File: src/rtl/mem_access_unit.sv
// LC-3 data-memory load/store sequencer: one request in flight, LD/LDI/ST/STI with pointer chaining.
// Latency LD 3, LDI 5, ST 2, STI 4 (faults 1 or 3); req_ready only in IDLE, requests never queued.
module mem_access_unit #(
    parameter int MEM_WORDS = 1024
) (
    input  logic        clk,
    input  logic        rst_n,
    input  logic        req_valid,
    output logic        req_ready,
    input  logic [1:0]  req_op,
    input  logic [15:0] req_addr,
    input  logic [15:0] req_wdata,
    input  logic [2:0]  req_dst,
    output logic        resp_valid,
    output logic [15:0] resp_data,
    output logic [2:0]  resp_dst,
    output logic        resp_fault,
    output logic        load1Enable,
    output logic [15:0] raddr1,
    input  logic [15:0] rdata1,
    output logic        load2Enable,
    output logic [15:0] raddr2,
    input  logic [15:0] rdata2,
    output logic        writeEnable,
    output logic [15:0] writeAddress,
    output logic [15:0] writeData
);

    typedef enum logic [2:0] {IDLE, RD1, PTR, RD2, WR} state_t;

    localparam logic [1:0]  OP_LDI = 2'b01;
    localparam logic [1:0]  OP_ST  = 2'b10;
    localparam logic [16:0] LIMIT  = 17'(MEM_WORDS);

    function automatic logic out_of_range(input logic [15:0] a);
        return {1'b0, a} >= LIMIT;
    endfunction

    state_t      state_q, state_d;
    logic [1:0]  op_q, op_d;
    logic [15:0] wdata_q, wdata_d;
    logic [2:0]  dst_q, dst_d;
    logic        l1en_q, l1en_d, l2en_q, l2en_d, wen_q, wen_d;
    logic [15:0] raddr1_q, raddr1_d, raddr2_q, raddr2_d;
    logic [15:0] waddr_q, waddr_d, wdat_q, wdat_d;
    logic        rvld_q, rvld_d, rfault_q, rfault_d;
    logic [15:0] rdata_q, rdata_d;
    logic [2:0]  rdst_q, rdst_d;

    always_comb begin
        state_d  = state_q;
        op_d     = op_q;
        wdata_d  = wdata_q;
        dst_d    = dst_q;
        l1en_d   = 1'b0;
        l2en_d   = 1'b0;
        wen_d    = 1'b0;
        raddr1_d = raddr1_q;
        raddr2_d = raddr2_q;
        waddr_d  = waddr_q;
        wdat_d   = wdat_q;
        rvld_d   = 1'b0;
        rfault_d = 1'b0;
        rdata_d  = 16'h0;
        rdst_d   = rdst_q;

        case (state_q)
            IDLE: begin
                if (req_valid) begin
                    op_d    = req_op;
                    wdata_d = req_wdata;
                    dst_d   = req_dst;
                    if (out_of_range(req_addr)) begin
                        rvld_d   = 1'b1;
                        rfault_d = 1'b1;
                        rdst_d   = req_dst;
                    end else if (req_op == OP_ST) begin
                        wen_d   = 1'b1;
                        waddr_d = req_addr;
                        wdat_d  = req_wdata;
                        state_d = WR;
                    end else begin
                        l1en_d   = 1'b1;
                        raddr1_d = req_addr;
                        state_d  = req_op[0] ? PTR : RD1;
                    end
                end
            end
            // RD1/PTR/RD2 spend the strobe cycle waiting; read data is valid the cycle after.
            RD1: begin
                if (!l1en_q) begin
                    rvld_d  = 1'b1;
                    rdata_d = rdata1;
                    rdst_d  = dst_q;
                    state_d = IDLE;
                end
            end
            PTR: begin
                if (!l1en_q) begin
                    if (out_of_range(rdata1)) begin
                        rvld_d   = 1'b1;
                        rfault_d = 1'b1;
                        rdst_d   = dst_q;
                        state_d  = IDLE;
                    end else if (op_q == OP_LDI) begin
                        l2en_d   = 1'b1;
                        raddr2_d = rdata1;
                        state_d  = RD2;
                    end else begin
                        wen_d   = 1'b1;
                        waddr_d = rdata1;
                        wdat_d  = wdata_q;
                        state_d = WR;
                    end
                end
            end
            RD2: begin
                if (!l2en_q) begin
                    rvld_d  = 1'b1;
                    rdata_d = rdata2;
                    rdst_d  = dst_q;
                    state_d = IDLE;
                end
            end
            WR: begin
                rvld_d  = 1'b1;
                rdst_d  = dst_q;
                state_d = IDLE;
            end
            default: state_d = IDLE;
        endcase
    end

    always_ff @(posedge clk or negedge rst_n) begin
        if (!rst_n) begin
            state_q  <= IDLE;
            op_q     <= 2'b00;
            wdata_q  <= 16'h0;
            dst_q    <= 3'h0;
            l1en_q   <= 1'b0;
            l2en_q   <= 1'b0;
            wen_q    <= 1'b0;
            raddr1_q <= 16'h0;
            raddr2_q <= 16'h0;
            waddr_q  <= 16'h0;
            wdat_q   <= 16'h0;
            rvld_q   <= 1'b0;
            rfault_q <= 1'b0;
            rdata_q  <= 16'h0;
            rdst_q   <= 3'h0;
        end else begin
            state_q  <= state_d;
            op_q     <= op_d;
            wdata_q  <= wdata_d;
            dst_q    <= dst_d;
            l1en_q   <= l1en_d;
            l2en_q   <= l2en_d;
            wen_q    <= wen_d;
            raddr1_q <= raddr1_d;
            raddr2_q <= raddr2_d;
            waddr_q  <= waddr_d;
            wdat_q   <= wdat_d;
            rvld_q   <= rvld_d;
            rfault_q <= rfault_d;
            rdata_q  <= rdata_d;
            rdst_q   <= rdst_d;
        end
    end

    assign req_ready    = (state_q == IDLE);
    assign resp_valid   = rvld_q;
    assign resp_data    = rdata_q;
    assign resp_dst     = rdst_q;
    assign resp_fault   = rfault_q;
    assign load1Enable  = l1en_q;
    assign raddr1       = raddr1_q;
    assign load2Enable  = l2en_q;
    assign raddr2       = raddr2_q;
    assign writeEnable  = wen_q;
    assign writeAddress = waddr_q;
    assign writeData    = wdat_q;

endmodule

File: config.mk
export PLATFORM = asap7
export DESIGN_NAME = mem_access_unit
export DESIGN_NICKNAME = d
export VERILOG_FILES = /design/src/rtl/mem_access_unit.sv
export SDC_FILE = /design/constraint.sdc
export NUM_CORES = 1
export LEC_CHECK = 0
export BUFFER_PORTS_ARGS = -buffer_cell BUFx4_ASAP7_75t_R
export CAP_MARGIN = 20
export CORE_ASPECT_RATIO = 1.1
export CORE_MARGIN = 3
export CORE_UTILIZATION = 45
export CORNER = WC
export CTS_CLUSTER_SIZE = 30
export DETAILED_ROUTE_END_ITERATION = 8
export PLACE_DENSITY = 0.67
export REMOVE_ABC_BUFFERS = 1
export SYNTH_ARGS = -nofsm -noshare
export SYNTH_HDL_FRONTEND = slang
export SYNTH_SLANG_ARGS = --single-unit
File: constraint.sdc
# times in ps, capacitances in fF
create_clock -name clk -period 518 [get_ports clk]
set_clock_uncertainty 15 [all_clocks]
set_input_delay 103.6 -clock clk [delete_from_list [all_inputs] [get_ports clk]]
set_output_delay 103.6 -clock clk [all_outputs]
set_load 2 [all_outputs]
==> results of run 1 <==
==> cells in the final DEF, fill, tap and decap left out, types with 5 or more instances in the layout <==
cell / count
INVx1: 96
BUFx2: 10
AO21x1: 72
OR4x1: 7
INVx3: 5
TIEHIx1: 112
NAND2x1: 8
AND2x2: 50
AO22x1: 16
OR3x1: 13
BUFx4: 168
AO21x2: 13
DFFASRHQNx1: 112
NOR2x1: 54
OA21x2: 17
==> cells in the mapped netlist <==
library cell	n	area, um^2
BUFx3	1	0.0875
OR3x2	1	0.102
AND4x1	4	0.408
AND5x1	1	0.117
AO21x1	72	6.30
BUFx6f	4	0.583
AO32x1	1	0.117
NOR3x1	1	0.160
AND3x1	4	0.350
NOR2x1	54	4.72
XNOR2x2	1	0.160
INVx1	96	4.20
OR2x2	3	0.262
AND2x4	1	0.146
BUFx5	1	0.117
OA21x2	17	1.74
INVx2	2	0.117
NAND2x1	8	0.700
OA33x2	1	0.146
AOI21x1	2	0.233
OR4x1	7	0.714
OR3x1	13	1.14
BUFx2	19	1.39
BUFx4f	1	0.117
OA211x2	3	0.350
TIEHIx1	1	0.0437
OAI21x1	1	0.117
DFFASRHQNx1	112	42.5
AND2x2	50	4.37
AO22x1	16	2.10
INVx3	1	0.0729
AO21x2	13	1.33
==> flip-flops by register name (all words and copies together) (netlist names) <==
name and cells:
load1Enable 1, writeAddress 16, load2Enable 1, writeEnable 1, resp_valid 1, state_q 3, wdata_q 16, resp_data 16
resp_fault 1, dst_q 3, raddr2 16, writeData 16, raddr1 16, resp_dst 3, op_q 2
==> critical path: stages, from the launching register on <==
cell and delay, ps:
DFFASRHQNx1 99, INVx1 32, OR3x2 68, INVx2 32
BUFx4 47
==> routing by layer <==
layer	up-vias	share of wire	wire, um
M3	366	0.42	831
M1	2045	-	-
M4	108	0.14	266
M2	2884	0.33	656
M7	-	0	0
M5	0	0.11	207
M6	0	0	0
==> power by group through the flow <==
stage	sequential [mW]	clock [mW]	combinational, mW
final	0.282	0.0982	0.367
after global placement	0.288	0	0.369
after detailed placement	0.288	0	0.372
after floorplan	0.287	0	0.245
after global routing	0.286	0.106	0.390
after CTS	0.283	0.100	0.373
==> metrics by stage <==
step	worst slack, ps	TNS (ps)
final	22.3	0
after global routing	7.56	0
after CTS	20.9	0
after detailed placement	7.12	0
after global placement	9.83	0
after floorplan	-174	-5819
==> worst max path at each step <==
stage | endpoint | slack, ps
3_3_place_gp | writeData[7] | 10
5_1_grt | req_ready | 8
4_1_cts | req_ready | 21
3_5_place_dp | writeData[7] | 7
6_report | req_ready | 22
2_1_floorplan | writeAddress[2] | -174
==> area by class of cell <==
| class | instances | area [um^2] | area share |
|---|---|---|---|
| repair buffers | 179 | 18.1 | 0.181 |
| clock buffers | 10 | 0.991 | 0.00989 |
| multi-input cells | 274 | 25.8 | 0.257 |
| well taps | 98 | 2.86 | 0.0285 |
| clock inverters | 6 | 0.729 | 0.00727 |
| inverters | 99 | 4.39 | 0.0438 |
| flip-flops and latches | 112 | 42.5 | 0.424 |
| tie cells | 112 | 4.90 | 0.0489 |
==> cell families (layout without fill, tap and decap cells) <==
kind of cell / Yosys count / count (layout) / synth area share
other: 1 / 112 / 0.000584
buffers and inverters: 125 / 294 / 0.0891
xor gates and xnor gates: 1 / 1 / 0.00214
AOI/OAI and AO/OA: 126 / 126 / 0.166
DFF: 112 / 112 / 0.566
and+or+nand+nor: 147 / 147 / 0.176
==> flow_summary.json, run 1 <==
{
  "synth_seq_cells": 112,
  "drt_first_pass_iters": 4,
  "clk_root_buffer_cell": "BUFx4",
  "hold_viol": 0,
  "grt_use_m3": 0.117,
  "power_frac_seq": 0.378,
  "cts_buffers": 9,
  "slew_headroom": 0.352,
  "die_area_um2": 358,
  "gp_congestion": 0.568,
  "critPathArrivalTime_ps": 377,
  "gr-total-overflow": 0,
  "whs_ps": 4.90,
  "outcome": "complete, no violations",
  "r2r_start": "state_q[2]",
  "drtAntennaViolNets": 0,
  "comb_power_share": 0.491,
  "peakVddDrop_v": 0.00240,
  "p_switching_mw": 0.269,
  "viasPerCell": 6.07,
  "cts_buffer_depth": 2,
  "drt-wirelength-per-cell_um": 2.20,
  "n_antenna_cell": 0,
  "drt_iter0_markers": 112,
  "avgSynthCellArea_um2": 0.146,
  "finalPower_mw": 0.748,
  "period_share": 0.957,
  "r2r_cells": 7,
  "stdcell_area_um2": 100,
  "fp-row-count": 49,
  "cp.required_ps": 399,
  "syn_to_final_growth_pct": 33.7,
  "die_w_um": 18.3,
  "die_h_um": 19.5,
  "worstSkewPairLatency_ps": 98,
  "tightest_slew_ps": 207,
  "finalNonFillerCells": 890,
  "port-buffer-count": 160,
  "path_clk_slew_ps": 48,
  "globalRoutem4Util": 0.0434,
  "final_util": 0.618,
  "finalSetupViolCount": 0,
  "critPathLaunchType": "register",
  "grt_pass1_vias": 5174,
  "path_class": "reg -> out",
  "placed_area_um2": 98.5,
  "vias": 5403,
  "cts_tree": "done",
  "n_fill_cell": 906,
  "grt_first_pass_wirelength_um": 2930,
  "p_int_mw": 0.477,
  "p_sw_frac": 0.360,
  "clock_power_share": 0.131,
  "drv_cap": 0,
  "p_per_area_nw_per_um2": 7460,
  "ys_types": 32,
  "use_m2": 0.122,
  "power_leakage_nw": 1150,
  "syn_inst": 512,
  "dp_cells": 874,
  "slew_violations": 0,
  "drive_gt1_frac": 0.364,
  "fmax_mhz": 2020,
  "cts.sinks": 112,
  "grt_most_used_layer": "M2",
  "hp-class": "in -> async",
  "drc": 0,
  "postCtsResizedCells": 0,
  "coreArea_um2": 162,
  "cp_max_fo": 5,
  "place_hpwl_um": 1600,
  "reg2reg_to": "resp_dst[2]",
  "grt_max_degree": 63,
  "timing.final.crit_period_ps": 496,
  "synth-seq-area-share": 0.566,
  "endpoint_kind": "primary output",
  "hold_buffers": 0,
  "h-tree-depth": 3,
  "syn-cell-area_um2": 75.0,
  "wl_um": 1960,
  "io_pins": 161,
  "setup.worst_path.start": "state_q[2]",
  "cts_setup_buffers": 0,
  "grt_use_total": 0.0655,
  "nets": 859,
  "start_util": 0.462,
  "ys.warnings.count": 1,
  "reg2reg_slack_ps": 68,
  "rsz0062_at_grt": "no"
}
Power figures use the tool's default switching activity.
==> run 2, diff against run 1 <==
--- a/config.mk
+++ b/config.mk
@@ -13,6 +13,7 @@
 export CORNER = WC
 export CTS_CLUSTER_SIZE = 30
 export DETAILED_ROUTE_END_ITERATION = 8
+export MAX_ROUTING_LAYER = M5
 export PLACE_DENSITY = 0.67
 export REMOVE_ABC_BUFFERS = 1
 export SYNTH_ARGS = -nofsm -noshare
==> run 2 against run 1 <==
Against the previous run:
- via count down 1.1%
- register-to-register slack about the same
- core utilization up 0.072 points
- hold slack better by 19 ps
- critical path depth unchanged
- die area unchanged
- combinational power about the same
- non-clock buffer count up 1
- sequential share of layout area about the same
- global-route usage up 2.1 points
- first-iteration DRC count up 33%
- critical endpoint unchanged
- largest power group unchanged
==> flow_summary.json, run 2 (synthesis results as in run 1) <==
{
  "p_int_mw": 0.487,
  "globalRoutem4Util": 0.0363,
  "wl_um": 1970,
  "setup_ws_ps": 24.0,
  "p_per_area_nw_per_um2": 7550,
  "drtAntennaViolNets": 0,
  "viasPerCell": 5.99,
  "layout_common_cells": "BUFx4, DFFASRHQNx1, TIEHIx1, INVx1, AO21x1",
  "hp-class": "in -> async",
  "dp_cells": 874,
  "pre_cts_slack_ps": 5.18,
  "outcome": "complete, no violations",
  "drt_iter0_markers": 149,
  "r2r_cells": 7,
  "tightest_slew_ps": 223,
  "place_hpwl_um": 1600,
  "gp_congestion": 0.616,
  "drv_cap": 0,
  "slew_violations": 0,
  "reg2reg_to": "resp_valid",
  "grt_pass1_vias": 5216,
  "grt_use_total": 0.0861,
  "cts_setup_buffers": 0,
  "io_pins": 161,
  "die_h_um": 19.5,
  "path_class": "reg -> out",
  "critPathLaunchType": "register",
  "period_share": 0.954,
  "start_util": 0.462,
  "worst-path-stages": 4,
  "cp_slowest_stage_delay_ps": 99,
  "n_fill_cell": 918,
  "placed_area_um2": 98.5,
  "coreArea_um2": 162,
  "h-tree-depth": 3,
  "drt-wirelength-per-cell_um": 2.21,
  "path_clk_slew_ps": 48,
  "n_antenna_cell": 0,
  "grt_first_pass_wirelength_um": 2970,
  "timing.final.crit_period_ps": 494,
  "cp.required_ps": 399,
  "drt_first_pass_iters": 4,
  "endpoint_kind": "primary output",
  "vias": 5341,
  "r2r_start": "state_q[2]",
  "drive_gt1_frac": 0.364,
  "cp_max_fo": 5,
  "stdcell_area_um2": 100,
  "clock_power_share": 0.143,
  "comb_power_share": 0.485,
  "drc": 0,
  "reg2reg_slack_ps": 66,
  "postCtsResizedCells": 0,
  "finalSetupViolCount": 0,
  "crit_family": "buffers and inverters",
  "p_sw_frac": 0.356,
  "worstSkewPairLatency_ps": 100,
  "p_switching_mw": 0.270,
  "whs_ps": 23.5,
  "grt_max_degree": 63,
  "cts.sinks": 112,
  "critPathArrivalTime_ps": 375,
  "power_leakage_nw": 1160,
  "clk_root_buffer_cell": "BUFx4",
  "port-buffer-count": 160,
  "fp-row-count": 49,
  "hold_viol": 0,
  "crit_chain": "INVx1 > OR3x2 > INVx2 > BUFx4",
  "nets": 860,
  "setup.worst_path.start": "state_q[2]",
  "slowest_stage": "DFFASRHQNx1",
  "cp-endpoint": "req_ready",
  "final_common_cell": "BUFx4",
  "cts_buffers": 9,
  "die_area_um2": 358,
  "finalNonFillerCells": 891,
  "use_m2": 0.130,
  "cts_buffer_depth": 2,
  "fmax_mhz": 2020,
  "cts_tree": "done",
  "path_buf_inv": 3,
  "gr-total-overflow": 0,
  "slew_headroom": 0.303,
  "hold_buffers": 0,
  "peakVddDrop_v": 0.00235,
  "die_w_um": 18.3,
  "grt_most_used_layer": "M2",
  "grt_use_m3": 0.124,
  "rsz0062_at_grt": "no",
  "power_frac_seq": 0.373,
  "syn_to_final_growth_pct": 33.9
}
run 2: cell types whose count changed in the layout (fill, tap and decap cells not counted):
cell / delta
INVx3: -2
BUFx10: +1
BUFx8: +1
CKINVDCx5p33: -1
INVx6: +1
INVx4: +1
run 2: worst min-delay path by stage:
stage	cells after the start	end	slack, ps	startpoint
after floorplan	0	dst_q[0]	60	rst_n
after detailed placement	1	raddr2[14]	71	raddr2[14]
after global routing	2	resp_data[7]	17	rdata1[7]
after CTS	1	resp_data[5]	12	rst_n
final	2	resp_data[5]	23	rst_n
after global placement	1	raddr2[10]	71	raddr2[10]
run 2: metal layers:
metal | wire length (um) | share of wire
M4 | 223 | 0.11
M7 | 0 | 0
M3 | 887 | 0.45
M6 | 0 | 0
M5 | 163 | 0.083
M2 | 698 | 0.35
run 2: power by group through the flow:
stage | registers, mW | clock network [mW] | logic [mW]
after floorplan | 0.287 | 0 | 0.245
after global placement | 0.288 | 0 | 0.369
after detailed placement | 0.288 | 0 | 0.372
after CTS | 0.283 | 0.110 | 0.374
after global routing | 0.286 | 0.115 | 0.390
final | 0.282 | 0.108 | 0.367
run 2: cell type report:
cell class              instances  area [um^2]  area share
flip-flops and latches        112         42.5       0.423
multi-input cells             274         25.8       0.257
repair buffers                180         18.2       0.181
tie cells                     112         4.90      0.0488
inverters                      99         4.39      0.0437
well taps                      98         2.86      0.0285
clock buffers                  11         1.30      0.0129
clock inverters                 5        0.467     0.00465
run 2: worst reg2reg max path, stage by stage, from the launching register on:
cell,delay (ps)
DFFASRHQNx1,99
INVx1,32
OR3x2,68
INVx2,31
AND2x4,43
AO32x1,62
NOR3x1,46
INVx1,25
run 2: stage by stage:
stage / TNS (ps) / util / power [mW]
floorplan: -5819 / - / 0.532
global placement: 0 / 0.607 / 0.656
detailed placement: 0 / 0.607 / 0.661
CTS: 0 / 0.618 / 0.766
global route: 0 / 0.619 / 0.791
finish: 0 / 0.619 / 0.758
==> run 3, diff against run 2 <==
--- a/config.mk
+++ b/config.mk
@@ -13,8 +13,10 @@
 export CORNER = WC
 export CTS_CLUSTER_SIZE = 30
 export DETAILED_ROUTE_END_ITERATION = 8
+export GPL_ROUTABILITY_DRIVEN = 0
 export MAX_ROUTING_LAYER = M5
 export PLACE_DENSITY = 0.67
+export RECOVER_POWER = 50
 export REMOVE_ABC_BUFFERS = 1
 export SYNTH_ARGS = -nofsm -noshare
 export SYNTH_HDL_FRONTEND = slang
==> run 3 against run 2 <==
Against the previous run:
- the flow now finishes with violations (slew limit)
- non-clock buffer count unchanged
- core utilization down 0.11 points
- clock power about the same
- power down 0.19%
- die area unchanged
- hold slack better by 0.52 ps
- clock-buffer cell count unchanged
- cell count unchanged
==> flow_summary.json, run 3 (synthesis results as in run 1) <==
{
  "outcome": "finished, violations left",
  "failed_checks": "slew limit",
  "finalSetupViolCount": 0,
  "path_class": "reg -> out",
  "io_pins": 161,
  "h-tree-depth": 3,
  "fp-row-count": 49,
  "pre_cts_slack_ps": 5.18,
  "postCtsResizedCells": 0,
  "wl_um": 1970,
  "gr-total-overflow": 0,
  "power_frac_seq": 0.373,
  "drtAntennaViolNets": 0,
  "tightest_slew_ps": 422,
  "slew_headroom": -0.318,
  "coreArea_um2": 162,
  "p_int_mw": 0.486,
  "grt_max_degree": 63,
  "die_h_um": 19.5,
  "drt-wirelength-per-cell_um": 2.21,
  "drc": 0,
  "tns_ps": 0,
  "drive_gt1_frac": 0.364,
  "drv_cap": 0,
  "placed_area_um2": 98.5,
  "timing.final.crit_period_ps": 491,
  "die_area_um2": 358,
  "hold_viol": 0,
  "power_leakage_nw": 1160,
  "cts_buffer_depth": 2,
  "endpoint_kind": "primary output",
  "cts.sinks": 112,
  "cts_tree": "done",
  "grt_use_total": 0.0861,
  "port-buffer-count": 160,
  "path_clk_slew_ps": 50,
  "place_hpwl_um": 1600,
  "vias": 5281,
  "setup_ws_ps": 26.8,
  "cts_buffers": 9,
  "p_sw_frac": 0.356,
  "p_per_area_nw_per_um2": 7550,
  "layout_common_cells": "BUFx4, DFFASRHQNx1, TIEHIx1, INVx1, AO21x1",
  "p_switching_mw": 0.269,
  "final_common_cell": "BUFx4",
  "comb_power_share": 0.484,
  "slew_violations": 63,
  "critPathLaunchType": "register",
  "clock_power_share": 0.142,
  "n_antenna_cell": 0,
  "viasPerCell": 5.93,
  "final_util": 0.618,
  "drt_iter0_markers": 126,
  "grt_first_pass_wirelength_um": 2970,
  "die_w_um": 18.3,
  "worstSkewPairLatency_ps": 99,
  "cp_max_fo": 5,
  "peakVddDrop_v": 0.00234,
  "stdcell_area_um2": 100,
  "period_share": 0.948,
  "whs_ps": 24.0,
  "grt_pass1_vias": 5216,
  "drt_first_pass_iters": 5,
  "rsz0062_at_grt": "no",
  "nets": 860,
  "hp-class": "in -> reg",
  "syn_to_final_growth_pct": 33.7,
  "fmax_mhz": 2040,
  "cp.required_ps": 399,
  "start_util": 0.462,
  "clk_root_buffer_cell": "BUFx4",
  "critPathArrivalTime_ps": 373
}
run 3: routing by layer:
metal / global-route usage / vias to the layer above / wire [um]
M1: - / 2047 / -
M4: 0.0363 / 105 / 227
M7: - / - / 0
M6: - / 0 / 0
M5: 0.0355 / 0 / 163
M3: 0.124 / 337 / 885
M2: 0.130 / 2792 / 691
run 3: cell type report:
cell class                 count  area (um^2)
multi-input combinational    274         25.7
clock buffer                  11         1.30
inverter                      99         4.39
fill                         923         62.0
tap                           98         2.86
tie                          112         4.90
timing repair buffer         180         18.1
sequential                   112         42.5
clock inverter                 5        0.467
run 3: metrics by stage:
step | power (mW) | instances
6_report | 0.756 | 891
5_1_grt | 0.790 | 891
4_1_cts | 0.766 | 890
3_5_place_dp | 0.661 | 874
3_3_place_gp | 0.656 | 874
2_1_floorplan | 0.532 | 597
run 3: power by group through the flow:
stage          logic (mW)  registers [mW]  clock network (mW)
2_1_floorplan       0.245           0.287                   0
3_3_place_gp        0.369           0.288                   0
3_5_place_dp        0.372           0.288                   0
4_1_cts             0.374           0.283               0.110
5_1_grt             0.389           0.286               0.115
6_report            0.366           0.282               0.108
run 3: critical path, stage by stage, from the launching register on:
cell         delay, ps
DFFASRHQNx1         99
INVx1               32
OR3x2               68
INVx2               30
BUFx4               45
run 3: final timing paths:
kind	from	endpoint	slack [ps]	cells past startpoint
max	state_q[2]	req_ready	27	4
min	rdata1[6]	resp_data[6]	24	2
max reg2reg	state_q[2]	resp_valid	53	7
min reg2reg	raddr2[12]	raddr2[12]	71	1
max in group asynchronous	rst_n	raddr1[6]	156	3
min in group asynchronous	rst_n	resp_data[5]	97	2
run 3: what timing repair did:
action,4_1_cts,5_1_grt
hold buffers,0,1
endpoints found under the hold margin,0,1
setup buffers,0,0
